File: src/rtl/johnson_pkg.sv
// Shared types and helpers for Johnson-code consumers: lock FSM state,
// default geometry and the Johnson successor function.
package johnson_pkg;

  localparam int unsigned JPT_DEF_WIDTH  = 8;
  localparam int unsigned JPT_DEF_PHASES = 2 * JPT_DEF_WIDTH;
  localparam int unsigned JPT_MAX_WIDTH  = 64;

  typedef enum logic {
    SEARCH = 1'b0,
    LOCKED = 1'b1
  } jpt_state_t;

  // Next Johnson word for a 'width'-bit counter held in the low bits of x.
  function automatic logic [JPT_MAX_WIDTH-1:0] succ(input logic [JPT_MAX_WIDTH-1:0] x,
                                                    input int unsigned width);
    logic [JPT_MAX_WIDTH-1:0] mask;
    mask = (width >= JPT_MAX_WIDTH) ? '1 : ((64'd1 << width) - 64'd1);
    return {x[JPT_MAX_WIDTH-2:0], ~x[width-1]} & mask;
  endfunction

endpackage

File: src/rtl/johnson_decode.sv
// Combinational Johnson-word checker/decoder: flags legal codes and maps them
// to a binary phase index in 0 .. 2*WIDTH-1.
module johnson_decode #(
  parameter int WIDTH = 8,
  parameter int PW    = $clog2(2 * WIDTH)
) (
  input  logic [WIDTH-1:0] code,
  output logic             legal,
  output logic [PW-1:0]    phase
);

  localparam logic [PW:0] NUM_PHASES = (PW + 1)'(2 * WIDTH);

  logic [WIDTH-1:0] inv;
  logic [PW:0]      pop;
  logic [PW:0]      back;

  always_comb begin
    inv = ~code;
    // A low-aligned run of ones has no bit in common with itself plus one.
    if (code[WIDTH-1]) legal = ((inv  & (inv  + WIDTH'(1))) == '0);
    else               legal = ((code & (code + WIDTH'(1))) == '0);

    pop = '0;
    for (int i = 0; i < WIDTH; i++) pop = pop + (PW + 1)'(code[i]);

    back  = NUM_PHASES - pop;
    phase = code[WIDTH-1] ? back[PW-1:0] : pop[PW-1:0];
  end

endmodule

File: src/rtl/johnson_phase_tracker.sv
// Johnson counter consumer: validates and decodes samples, tracks lock and
// counts completed cycles. Optional macro JPT_STALL_TOLERATE_EN accepts repeats.
module johnson_phase_tracker
  import johnson_pkg::*;
#(
  parameter int WIDTH      = JPT_DEF_WIDTH,
  parameter int LOCK_COUNT = 4,
  parameter int MISS_LIMIT = 3,
  parameter int CNT_W      = 16,
  parameter int PW         = $clog2(2 * WIDTH)
) (
  input  logic             clk,
  input  logic             r,
  input  logic [WIDTH-1:0] jc_in,
  input  logic             jc_valid,
  output logic [PW-1:0]    phase,
  output logic             phase_valid,
  output logic             locked,
  output logic             err_pulse,
  output logic [7:0]       err_cnt,
  output logic             wrap_pulse,
  output logic [CNT_W-1:0] cycle_cnt
);

  localparam int GW = $clog2(LOCK_COUNT + 1);
  localparam int MW = $clog2(MISS_LIMIT + 1);
  localparam logic [GW-1:0] LOCK_TGT = GW'(LOCK_COUNT);
  localparam logic [MW-1:0] MISS_TGT = MW'(MISS_LIMIT);

  jpt_state_t       state_q, state_d;
  logic [WIDTH-1:0] exp_q, exp_d;
  logic [GW-1:0]    good_cnt_q, good_cnt_d;
  logic [MW-1:0]    miss_cnt_q, miss_cnt_d;
  logic [PW-1:0]    phase_q, phase_d;
  logic             phase_valid_q, phase_valid_d;
  logic             err_pulse_q, err_pulse_d;
  logic [7:0]       err_cnt_q, err_cnt_d;
  logic             wrap_pulse_q, wrap_pulse_d;
  logic [CNT_W-1:0] cycle_cnt_q, cycle_cnt_d;
`ifdef JPT_STALL_TOLERATE_EN
  logic [WIDTH-1:0] prev_q, prev_d;
`endif

  logic                     dec_legal;
  logic [PW-1:0]            dec_phase;
  logic [JPT_MAX_WIDTH-1:0] succ_wide;
  logic [WIDTH-1:0]         succ_word;
  logic                     is_stall;
  logic [MW-1:0]            miss_inc;

  johnson_decode #(.WIDTH(WIDTH), .PW(PW)) u_decode (
    .code  (jc_in),
    .legal (dec_legal),
    .phase (dec_phase)
  );

  // NOTE: every always_comb output gets a default first so no path infers a latch.
  always_comb begin
    state_d       = state_q;
    exp_d         = exp_q;
    good_cnt_d    = good_cnt_q;
    miss_cnt_d    = miss_cnt_q;
    phase_d       = phase_q;
    phase_valid_d = 1'b0;
    err_pulse_d   = 1'b0;
    err_cnt_d     = err_cnt_q;
    wrap_pulse_d  = 1'b0;
    cycle_cnt_d   = cycle_cnt_q;
    succ_wide     = succ(JPT_MAX_WIDTH'(jc_in), WIDTH);
    succ_word     = succ_wide[WIDTH-1:0];
    miss_inc      = miss_cnt_q + MW'(1);
    is_stall      = 1'b0;
`ifdef JPT_STALL_TOLERATE_EN
    prev_d   = prev_q;
    is_stall = (state_q == LOCKED) && dec_legal && (jc_in == prev_q);
`endif

    if (jc_valid) begin
      if (dec_legal) begin
        phase_d       = dec_phase;
        phase_valid_d = 1'b1;
`ifdef JPT_STALL_TOLERATE_EN
        prev_d        = jc_in;
`endif
      end

      case (state_q)
        SEARCH: begin
          if (!dec_legal) begin
            good_cnt_d = '0;
          end else begin
            exp_d = succ_word;
            if (jc_in == exp_q) begin
              good_cnt_d = good_cnt_q + GW'(1);
              if (good_cnt_d == LOCK_TGT) begin
                state_d    = LOCKED;
                miss_cnt_d = '0;
              end
            end else begin
              good_cnt_d = '0;
            end
          end
        end

        LOCKED: begin
          if (is_stall) begin
            // Upstream held its word; only the phase report refreshes.
          end else if (dec_legal && (jc_in == exp_q)) begin
            miss_cnt_d = '0;
            exp_d      = succ_word;
            if (dec_phase == '0) begin
              wrap_pulse_d = 1'b1;
              cycle_cnt_d  = cycle_cnt_q + CNT_W'(1);
            end
          end else begin
            err_pulse_d = 1'b1;
            if (err_cnt_q != 8'hFF) err_cnt_d = err_cnt_q + 8'd1;
            // A legal but unexpected word resynchronises the expectation.
            if (dec_legal) exp_d = succ_word;
            miss_cnt_d = miss_inc;
            if (miss_inc == MISS_TGT) begin
              state_d    = SEARCH;
              good_cnt_d = '0;
            end
          end
        end

        default: state_d = SEARCH;
      endcase
    end
  end

  // NOTE: sequential state uses non-blocking assignments so all flops update together.
  always_ff @(posedge clk) begin
    if (r) begin
      state_q       <= SEARCH;
      exp_q         <= '0;
      good_cnt_q    <= '0;
      miss_cnt_q    <= '0;
      phase_q       <= '0;
      phase_valid_q <= 1'b0;
      err_pulse_q   <= 1'b0;
      err_cnt_q     <= '0;
      wrap_pulse_q  <= 1'b0;
      cycle_cnt_q   <= '0;
`ifdef JPT_STALL_TOLERATE_EN
      prev_q        <= '0;
`endif
    end else begin
      state_q       <= state_d;
      exp_q         <= exp_d;
      good_cnt_q    <= good_cnt_d;
      miss_cnt_q    <= miss_cnt_d;
      phase_q       <= phase_d;
      phase_valid_q <= phase_valid_d;
      err_pulse_q   <= err_pulse_d;
      err_cnt_q     <= err_cnt_d;
      wrap_pulse_q  <= wrap_pulse_d;
      cycle_cnt_q   <= cycle_cnt_d;
`ifdef JPT_STALL_TOLERATE_EN
      prev_q        <= prev_d;
`endif
    end
  end

  assign phase       = phase_q;
  assign phase_valid = phase_valid_q;
  assign locked      = (state_q == LOCKED);
  assign err_pulse   = err_pulse_q;
  assign err_cnt     = err_cnt_q;
  assign wrap_pulse  = wrap_pulse_q;
  assign cycle_cnt   = cycle_cnt_q;

endmodule

File: config.mk
export PLATFORM = asap7
export DESIGN_NAME = johnson_phase_tracker
export DESIGN_NICKNAME = d
export VERILOG_FILES = /design/src/rtl/johnson_pkg.sv /design/src/rtl/johnson_decode.sv /design/src/rtl/johnson_phase_tracker.sv
export SDC_FILE = /design/constraint.sdc
export NUM_CORES = 1
export LEC_CHECK = 0
export BUFFER_PORTS_ARGS = -buffer_cell BUFx3_ASAP7_75t_R
export CAP_MARGIN = 0
export CORE_MARGIN = 0.75
export CORE_UTILIZATION = 57
export CORNER = WC
export CTS_CLUSTER_SIZE = 25
export DETAILED_ROUTE_END_ITERATION = 12
export GPL_TIMING_DRIVEN = 1
export PLACE_DENSITY_LB_ADDON = 0.3
export SLEW_MARGIN = 5
export SYNTH_ARGS = -nofsm -noshare
export SYNTH_HDL_FRONTEND = slang
export SYNTH_SLANG_ARGS = --single-unit
File: constraint.sdc
# times in ps, capacitances in fF
create_clock -name clk -period 1110 [get_ports clk]
set_input_delay 222 -clock clk [delete_from_list [all_inputs] [get_ports clk]]
set_output_delay 222 -clock clk [all_outputs]
set_load 2 [all_outputs]
==> metrics.txt, run 1 <==
outcome completed; Worst EP required 1173 ps; CP startpoint jc_in[1]; DRC violation count after routing 0; Final Hold Vio Count 0; commonest non-fill, non-tap cell in the layout INVx1; reg2reg start exp_q[7]$_SDFFE_PP0P_; first-pass GRT wire length 1020 um; number of synthesized register bits 45; GRT Util Overall ~8.6%; Synth Warn # 1; M3 wire len about 290 um; num rows 29; Setup TNS 0 ps; Syn Inst Count roughly 300; initial core utilization 59.2%; setup bufs post-CTS 0; Crit Path Class in2reg; Post-Syn Nets approximately 320; fin crit share a little under nine tenths; hold_buf cts 0; Pwr Total about 0.078 mW; syn avg cell area 0.124 um2; routed vias/inst 6.56; Fin Clk Skew between 9 and 10 ps; final worst slack between 150 and 200 ps; Area contributors post-synth DFFHQNx1 (35%), XNOR2x2 (8.2%), INVx1 (6.0%), NOR2x1 (4.2%), AND3x1 (3.8%); width of the die ~9.6 um; Final Instance Area ~42 um2; worst slew pin tran roughly 260 ps; startpoint types input port; largest net degree at the start of global routing 25; Final Net Count approximately 340; Die Area around 92 um2; count of cell types in the netlist 34; CTS tree built; P&R area growth vs syn 12.6%; Yosys top cell area share between 30% and 40%; CTS Buffer Depth 2; # H-tree levels 2; die height approximately 9.6 um; Antenna Cells 0; clk sinks between 40 and 50; Core Region between 60 and 70 um2; global route overflow 0; HP Class reg2reg; minimum clock period 945 ps; most frequent cells in the layout INVx1 (51), DFFHQNx1 (45), BUFx3 (42), XNOR2x2 (19), NOR2x1 (18); Resized Gates After CTS 0; detailed-router iteration count before antenna repair 2; hold path start cycle_cnt[15]$_SDFFE_PP0P_; fillcell total 330; RSZ-0062 raised after global routing no; cell taking the most area after synthesis DFFHQNx1; Root Driver BUFx2; Power Dens Cells roughly 1800 mW/mm2; post-DP HPWL between 400 and 500 um; DP Area 41.0 um2; post-synthesis sequential area ratio 35.2%; reg2reg setup slack 538 ps; Worst Setup End Kind flop; Post-Route WL ~600 um; Max VDD drop approximately 0.81 mV; wire per inst between 1.5 and 2 um; fmax roughly 1100 MHz; Critical Path AT approximately 1000 ps; Util after Layout about two thirds; drt initial violations 32; top sig layer M5; final slew viol count 0; post-route ant nets 0; WHS Path Cells 1; via count 2546; vias in the first global route between 2k and 2.5k; Max Cap Violations 0; synthesized area 37.3 um2; fraction of layout cells with a size suffix above 1 between 30% and 40%; M2 WL about 240 um; Clock Latency Late Sink approximately 86 ps; # setup viols final 0; slew margin rel. ~19%; M4 routed WL approximately 57 um; R2R depth 8; I/O pin count 43; worst slack, placed 81.1 ps; clk slew on worst S/H paths 68 ps; routability congestion estimate approximately 0.54; CP max FO 10; total CTS buffers 5; LEAKAGE approximately 580 nW; Port Buffers 42
-- cells in the mapped netlist --
| master | number |
|---|---|
| AND2x2 | 14 |
| AND3x1 | 16 |
| AND3x2 | 1 |
| AND4x1 | 7 |
| AND5x1 | 1 |
| AO21x1 | 7 |
| AO221x1 | 3 |
| AO222x2 | 1 |
| AOI211x1 | 2 |
| AOI21x1 | 5 |
| AOI221x1 | 1 |
| BUFx2 | 17 |
| BUFx3 | 5 |
| BUFx4f | 1 |
| DFFHQNx1 | 45 |
| FAx1 | 3 |
| INVx1 | 51 |
| INVx2 | 1 |
| MAJx2 | 1 |
| NAND2x1 | 15 |
| NOR2x1 | 18 |
| NOR3x1 | 1 |
| OA211x2 | 12 |
| OA21x2 | 9 |
| OAI21x1 | 9 |
| OAI22x1 | 1 |
| OR2x2 | 6 |
| OR3x1 | 9 |
| OR4x1 | 8 |
| OR4x2 | 2 |
| OR5x1 | 4 |
| OR5x2 | 1 |
| XNOR2x1 | 5 |
| XNOR2x2 | 19 |
-- flip-flops by register name (all words and copies together), names as in the netlist --
name and flops:
wrap_pulse 1, err_cnt 8, good_cnt_q 3, exp_q 8, cycle_cnt 16, phase 4, phase_valid 1, miss_cnt_q 2
locked 1, err_pulse 1
-- per-stage QoR --
stage	instances	hold WS (ps)
3_3_place_gp	380	84.1
2_1_floorplan	301	79.4
5_1_grt	388	86.8
6_report	388	81.3
4_1_cts	388	82.0
3_5_place_dp	380	83.8
-- per-layer routing --
| metal | up-vias | GRT usage [%] |
|---|---|---|
| M7 | - | 0 |
| M2 | 1347 | 20.1 |
| M6 | 0 | 0 |
| M4 | 29 | 3.02 |
| M5 | 0 | 2.67 |
| M3 | 145 | 16.1 |
| M1 | 1025 | - |
-- worst paths after layout --
check,endpoint
hold reg to reg,cycle_cnt[15]$_SDFFE_PP0P_
setup / recovery,cycle_cnt[15]$_SDFFE_PP0P_
hold / removal,cycle_cnt[15]$_SDFFE_PP0P_
setup reg to reg,cycle_cnt[15]$_SDFFE_PP0P_
-- worst max-delay path, stage by stage --
cell     delay (ps)
BUFx3            32
INVx1            29
FAx1             97
XNOR2x2          74
FAx1             97
FAx1             76
XNOR2x2          72
XNOR2x2          50
AND4x1           94
NAND2x1          76
OR3x1            67
AOI21x1          20
-- power by group --
| part | leakage, nW | total (mW) | internal [mW] | switching (mW) |
|---|---|---|---|---|
| logic | 451 | 0.0140 | 0.00661 | 0.00689 |
| registers | 114 | 0.0390 | 0.0384 | 0.000461 |
| clock network | 17.6 | 0.0248 | 0.0123 | 0.0125 |
-- cells by family after synthesis --
logic type      count (synthesis)  share of synthesized area (%)
simple gates                  103                           25.6
buf+inv                        75                           10.9
compound gates                 50                           15.7
flops                          45                           35.2
xor+xnor                       24                           10.5
fa+ha+maj                       4                           1.99
-- area by class of cell --
type	count	area [um2]	share of cell area [%]
multi-input combinational	181	20.1	47.8
sequential	45	13.1	31.2
timing repair buffer	44	3.82	9.09
inverter	52	2.29	5.45
tap	58	1.69	4.02
clock buffer	7	0.919	2.19
clock inverter	1	0.0729	0.173
Note: power is estimated with default switching activity, not from simulation.
==> run 2: changes to the inputs <==
ABC_AREA = 1   (was default)
CORE_UTILIZATION = 59   (was 57)
RECOVER_POWER = 50   (was default)
SYNTH_HIERARCHICAL = 1   (was default)
SYNTH_MINIMUM_KEEP_SIZE = 0   (was default)
==> run 2 against run 1 <==
- worst setup slack worse by 65 ps
- largest cell class unchanged
- sequential power about the same
- core utilization fell by 1.4 points
- via count is 17% higher
- clock-buffer cell count increased by 1
- cell count grew 24%
- register-to-register slack improved by 68 ps
- routed wire length rose by 20%
- combinational power increased by 39%
- flip-flop and latch count did not move
- worst hold slack gained 14 ps
==> metrics.txt, run 2 <==
final slew viol count 0 (unchanged); Sw Ratio 30.1% (+4.5 points); Final Net Count 429 (+25%); worst slack, placed 13.6 ps (-67.5 ps); setup bufs post-CTS 0 (unchanged); fmax 990 MHz (-6.4%); hold_buf cts 0 (unchanged); reg2reg start exp_q[0]$_SDFFE_PP0P_; Sequential cell area 13.1 um2 (unchanged); Yosys top cell area share 26.7% (-8.5 points); global route overflow 0 (unchanged); Worst Setup End Kind flop; count of cell types in the netlist 29 (-15%); fin crit share 91.0% (+5.8 points); Hold EP err_cnt[2]$_SDFFE_PP0P_; first-pass GRT wire length 1250 um (+23%); post-synthesis sequential area ratio 26.7% (-8.5 points); Port Buffers 42 (unchanged); Crit Path Class in2reg; worst slew pin tran 236 ps (-22.0 ps); post-route ant nets 0 (unchanged); # setup viols final 0 (unchanged); die height 10.6 um (+11%); Non-Filler Instances 481 (+24%); Die Area 113 um2 (+23%); combinational share of power 23.9% (+5.9 points); largest net degree at the start of global routing 32 (+28%); most frequent cells in the layout INVx1 (55), DFFHQNx1 (45), NAND2x1 (44), AOI21x1 (39), BUFx2 (39); syn avg cell area 0.127 um2 (+2.3%); Max VDD drop 0.629 mV (-23%); Max Cap Violations 0 (unchanged); Post-Syn Nets 403 (+28%); area of the multi-input gates 31.2 um2 (+55%); routability congestion estimate 0.529 (-2.2%); HP Class reg2reg; CP max FO 13 (+3); Clock Latency Late Sink 84 ps (-2 ps); outcome completed; commonest non-fill, non-tap cell in the layout INVx1; GRT Util Overall 8.40% (-0.15 points); Setup TNS 0 ps (unchanged); CTS Buffer Depth 2 (unchanged); fillcell total 437 (+32%); I/O pin count 43 (unchanged); max FFs per register 16 (unchanged); final worst slack 100 ps (-64.8 ps); Power Dens Cells 1530 mW/mm2 (-17%); drt initial violations 52 (+63%); RSZ-0062 raised after global routing no; detailed-router iteration count before antenna repair 2 (unchanged); Final Instance Area 53.1 um2 (+26%); width of the die 10.6 um (+11%); # H-tree levels 2 (unchanged); P&R area growth vs syn 7.94%; synthesized area 49.2 um2 (+32%); WP buf/inv 3 (+1); Critical Path AT 1065 ps (+57 ps); cell taking the most area after synthesis DFFHQNx1; initial core utilization 60.5% (+1.3 points); num rows 33 (+14%); Worst EP required 1165 ps (-8 ps); worst r2r dst cycle_cnt[8]$_SDFFE_PP0P_; wire per inst 1.51 um (-3.2%); routed vias/inst 6.21 (-5.4%); CTS tree built; Clock power frac 27.9% (-4.0 points); Util after Layout 65.3% (-1.4 points); Area contributors post-synth DFFHQNx1 (27%), AOI21x1 (9.2%), XOR2x2 (8.5%), NAND2x1 (7.8%), OAI21x1 (5.7%); fraction of layout cells with a size suffix above 1 31.6% (-4.5 points); Top cell by count, worst path FAx1; minimum clock period 1010 ps (+64.8 ps); CP top delay family adder cells; Final Hold Vio Count 0 (unchanged); R2R depth 8 (unchanged); Pint 0.0561 mW (-2.1%); reg2reg setup slack 606 ps (+68 ps); startpoint types input port; clk sinks 45 (unchanged); LEAKAGE 625 nW (+7.2%); Switch Pwr 0.0244 mW (+23%); via count 2985 (+17%); number of synthesized register bits 45 (unchanged); DP Area 52.8 um2 (+29%); Fin Clk Skew 9.74 ps (+0.399 ps); worst path cell trace BUFx2, FAx1, FAx1, FAx1, OR2x2, FAx1, OAI21x1, XOR2x1, INVx1, AND3x1, INVx2, NOR2x2, NAND2x1, AOI21x1; CP startpoint jc_in[0]; Synth Warn # 33 (+32); CP max stage cell FAx1; Syn Inst Count 388 (+29%); total CTS buffers 5 (unchanged); clk slew on worst S/H paths 66 ps (-2 ps); Commonest cells post-synth INVx1 (53), DFFHQNx1 (45), NAND2x1 (44); slew margin rel. 26.2% (+6.9 points); asr flop ratio synth 0% (unchanged); WHS Path Cells 2 (+1); CP peak stage delay 118 ps (+21 ps); Post-Place Cells 473 (+24%); post-DP HPWL 551 um (+22%); hold path start err_cnt[2]$_SDFFE_PP0P_; Post-Route WL 725 um (+20%); ys flop type DFFHQNx1; Root Driver BUFx2; dominant cell by count in the synthesized netlist INVx1; vias in the first global route 2931 (+23%); Core Region 81.3 um2 (+29%); Antenna Cells 0 (unchanged); DRC violation count after routing 0 (unchanged); Resized Gates After CTS 0 (unchanged); Seq pwr share 48.2% (-1.9 points)
run 2: cell types whose count changed in the layout (fill, tap and decap cells not counted), moves of 8 or more:
cell and delta:
AOI21x1 +34, BUFx2 +32, BUFx3 -31, NAND2x1 +29
XOR2x2 +26, XNOR2x2 -18, OAI21x1 +15, NAND2x2 +14
AND3x1 -10, NAND3x1 +10, NOR2x1 +9, OA21x2 -8
OR4x1 -8
run 2: worst max-delay path by stage:
stage                            endpoint  slack [ps]  cells past startpoint
2_1_floorplan  cycle_cnt[12]$_SDFFE_PP0P_         140                     13
3_5_place_dp    cycle_cnt[9]$_SDFFE_PP0P_          14                     14
3_3_place_gp    cycle_cnt[9]$_SDFFE_PP0P_          37                     14
5_1_grt         cycle_cnt[9]$_SDFFE_PP0P_          48                     14
4_1_cts         cycle_cnt[9]$_SDFFE_PP0P_         103                     14
6_report        cycle_cnt[8]$_SDFFE_PP0P_         100                     14
run 2: cell families (layout without fill, tap and decap cells):
group           Yosys count  in the layout  synth area share (%)
simple gates            128            128                  28.6
compound gates           89             89                  20.5
fa+ha+maj                 4              4                  1.66
xor+xnor                 38             38                  12.7
flops                    45             45                  26.7
buf+inv                  84            111                  9.89
run 2: worst register-to-register path: cells and delay by family, from the launching register on:
family | cells | stage delay [ps]
flip-flops | 1 | 112
XOR/XNOR | 1 | 47
AND/OR/NAND/NOR | 6 | 319
AO/OA/AOI/OAI | 1 | 20
run 2: layer usage:
metal	vias up	wire, um	track usage (%)	part of all wire [%]
M7	-	0	0	0
M6	0	0	0	0
M5	0	21	2.29	2.9
M4	24	44	2.17	6.1
M3	92	362	17.1	50
M2	1641	297	19.3	41
M1	1228	-	-	-
run 2: per-stage QoR:
stage	hold WS, ps	total power [mW]
4_1_cts	96.9	0.0816
6_report	95.7	0.0811
2_1_floorplan	94.5	0.0574
3_3_place_gp	96.5	0.0600
5_1_grt	101	0.0835
3_5_place_dp	97.8	0.0603
run 2: power by group through the flow:
stage	clock network, mW	logic [mW]	registers [mW]
3_5_place_dp	0	0.0196	0.0407
3_3_place_gp	0	0.0193	0.0407
5_1_grt	0.0239	0.0204	0.0392
6_report	0.0226	0.0194	0.0391
2_1_floorplan	0	0.0168	0.0407
4_1_cts	0.0229	0.0196	0.0391
run 2: cell type report:
cell class | instances | share of cell area [%]
clock buffers | 8 | 1.59
flip-flops and latches | 45 | 24.7
inverters | 59 | 4.97
multi-input cells | 259 | 58.8
repair buffers | 44 | 6.34
well taps | 66 | 3.62
==> run 3: changes to the inputs <==
CORE_UTILIZATION = 25   (was 59)
==> run 3 against run 2 <==
- largest cell class unchanged
- final area rose by 2.2%
- core utilization decreased by 37 points
- combinational power is essentially flat
==> metrics.txt, run 3 (synthesis gave the netlist of run 2 again) <==
vias in the first global route 2970 (+1.3%); final slew viol count 0 (unchanged); Clock Latency Late Sink 84 ps (about the same); WP buf/inv 3 (unchanged); Worst EP required 1169 ps (+4 ps); total CTS buffers 5 (unchanged); Non-Filler Instances 517 (+7.5%); Resized Gates After CTS 0 (unchanged); RSZ-0062 raised after global routing no; width of the die 15.5 um (+46%); global route overflow 0 (unchanged); Max VDD drop 0.463 mV (-26%); clk slew on worst S/H paths 40 ps (-26 ps); worst path cell trace BUFx2, FAx1, FAx1, FAx1, OR2x2, FAx1, OAI21x1, XOR2x1, INVx1, AND3x1, INVx2, NOR2x2, NAND2x1, AOI21x1; worst hold slack 96.8 ps (+1.09 ps); Sw Ratio 29.9% (-0.14 points); setup bufs post-CTS 0 (unchanged); post-route ant nets 0 (unchanged); fraction of layout cells with a size suffix above 1 31.6% (unchanged); R2R depth 8 (unchanged); Root Driver BUFx4; CP max stage cell FAx1; most frequent cells in the layout INVx1 (55), DFFHQNx1 (45), NAND2x1 (44), AOI21x1 (39), BUFx2 (33); Pwr Total 0.0833 mW (+2.7%); Setup TNS 0 ps (unchanged); max FFs per register 16 (unchanged); Switch Pwr 0.0249 mW (+2.2%); first-pass GRT wire length 1390 um (+12%); minimum clock period 1017 ps (+7.07 ps); Clock power frac 29.7% (+1.8 points); DRC violation count after routing 0 (unchanged); Critical Path AT 1076 ps (+11 ps); post-DP HPWL 622 um (+13%); combinational share of power 23.3% (-0.6 points); Top cell by count, worst path FAx1; GRT Util Overall 4.37% (-4.0 points); Max Cap Violations 0 (unchanged); CP startpoint jc_in[0]; Port Buffers 42 (unchanged); reg2reg start exp_q[1]$_SDFFE_PP0P_; worst slew pin tran 233 ps (-3.48 ps); CP max FO 13 (unchanged); WHS Path Cells 2 (unchanged); num rows 51 (+55%); # H-tree levels 2 (unchanged); hold_buf cts 0 (unchanged); startpoint types input port; commonest non-fill, non-tap cell in the layout INVx1; slew margin rel. 27.3% (+1.1 points); Power Dens Cells 1530 mW/mm2 (+0.49%); M3 wire len 388 um (+7.2%); CTS tree built; HP Class reg2reg; detailed-router iteration count before antenna repair 4 (+2); fmax 983 MHz (-0.69%); Antenna Cells 0 (unchanged); Seq pwr share 46.9% (-1.3 points); CP top delay family adder cells; wire per inst 1.61 um (+6.5%); drt initial violations 79 (+52%); routability congestion estimate 0.507 (-4.2%); Crit Path Class in2reg; Post-Route WL 830 um (+14%); routed vias/inst 5.78 (-6.8%); via count 2990 (+0.17%); I/O pin count 43 (unchanged); fin crit share 91.6% (+0.64 points); hold path start err_cnt[2]$_SDFFE_PP0P_; critical path depth in cells 14 (unchanged); LEAKAGE 627 nW (+0.34%); M4 routed WL 55 um (+25%); # setup viols final 0 (unchanged); Fin Clk Skew 4.93 ps (-4.81 ps); Die Area 241 um2 (+110%); outcome completed; Final Hold Vio Count 0 (unchanged); largest net degree at the start of global routing 32 (unchanged); Pint 0.0577 mW (+2.9%); die height 15.5 um (+46%); Post-Place Cells 509 (+7.6%); clk sinks 45 (unchanged); initial core utilization 25.6% (-35 points); CTS Buffer Depth 2 (unchanged); M2 WL 366 um (+23%); Worst Setup End Kind flop; P&R area growth vs syn 10.3%; Core Region 193 um2 (+140%); CP peak stage delay 122 ps (+4 ps); Final Net Count 429 (unchanged)
run 3: cell count changes in the layout (fill, tap and decap cells not counted):
cell	change
BUFx10	-1
BUFx2	-6
BUFx4	+5
BUFx4f	+2
run 3: layout make-up:
class                           count  area, um2
Clock buffer                        8      0.948
Fill cell                         889        138
Inverter                           59       2.64
Multi-Input combinational cell    259       31.2
Sequential cell                    45       13.1
Tap cell                          102       2.97
Timing Repair Buffer               44       3.37
run 3: final timing paths:
check / endpoint / slack [ps]
worst max-delay path: cycle_cnt[9]$_SDFFE_PP0P_ / 93
worst min-delay path: err_cnt[2]$_SDFFE_PP0P_ / 97
worst max register to register: cycle_cnt[9]$_SDFFE_PP0P_ / 602
worst min register to register: err_cnt[2]$_SDFFE_PP0P_ / 97
run 3: layer usage:
layer / track usage, % / part of all wire, %
M5: 0.997 / 2.4
M3: 8.44 / 47
M4: 1.46 / 6.6
M7: 0 / 0
M2: 10.4 / 44
M6: 0 / 0
run 3: power by group through the flow:
| stage | clock, mW | combinational, mW | sequential (mW) |
|---|---|---|---|
| 4_1_cts | 0.0256 | 0.0197 | 0.0391 |
| 2_1_floorplan | 0 | 0.0168 | 0.0407 |
| 3_3_place_gp | 0 | 0.0196 | 0.0407 |
| 3_5_place_dp | 0 | 0.0197 | 0.0407 |
| 6_report | 0.0248 | 0.0194 | 0.0391 |
| 5_1_grt | 0.0266 | 0.0205 | 0.0391 |
run 3: tightest hold or removal path, cell delays in order, from the launching register on:
cell and delay, ps:
DFFHQNx1 81, AO21x1 28, AOI21x1 13
run 3: through the flow:
step	util, %	worst slack, ps	cell area [um2]
detailed placement	27.9	4.96	53.8
global placement	27.9	23.8	53.8
global route	28.2	43.8	54.3
finish	28.2	93.0	54.3
floorplan	-	140	49.2
CTS	28.4	96.0	54.8
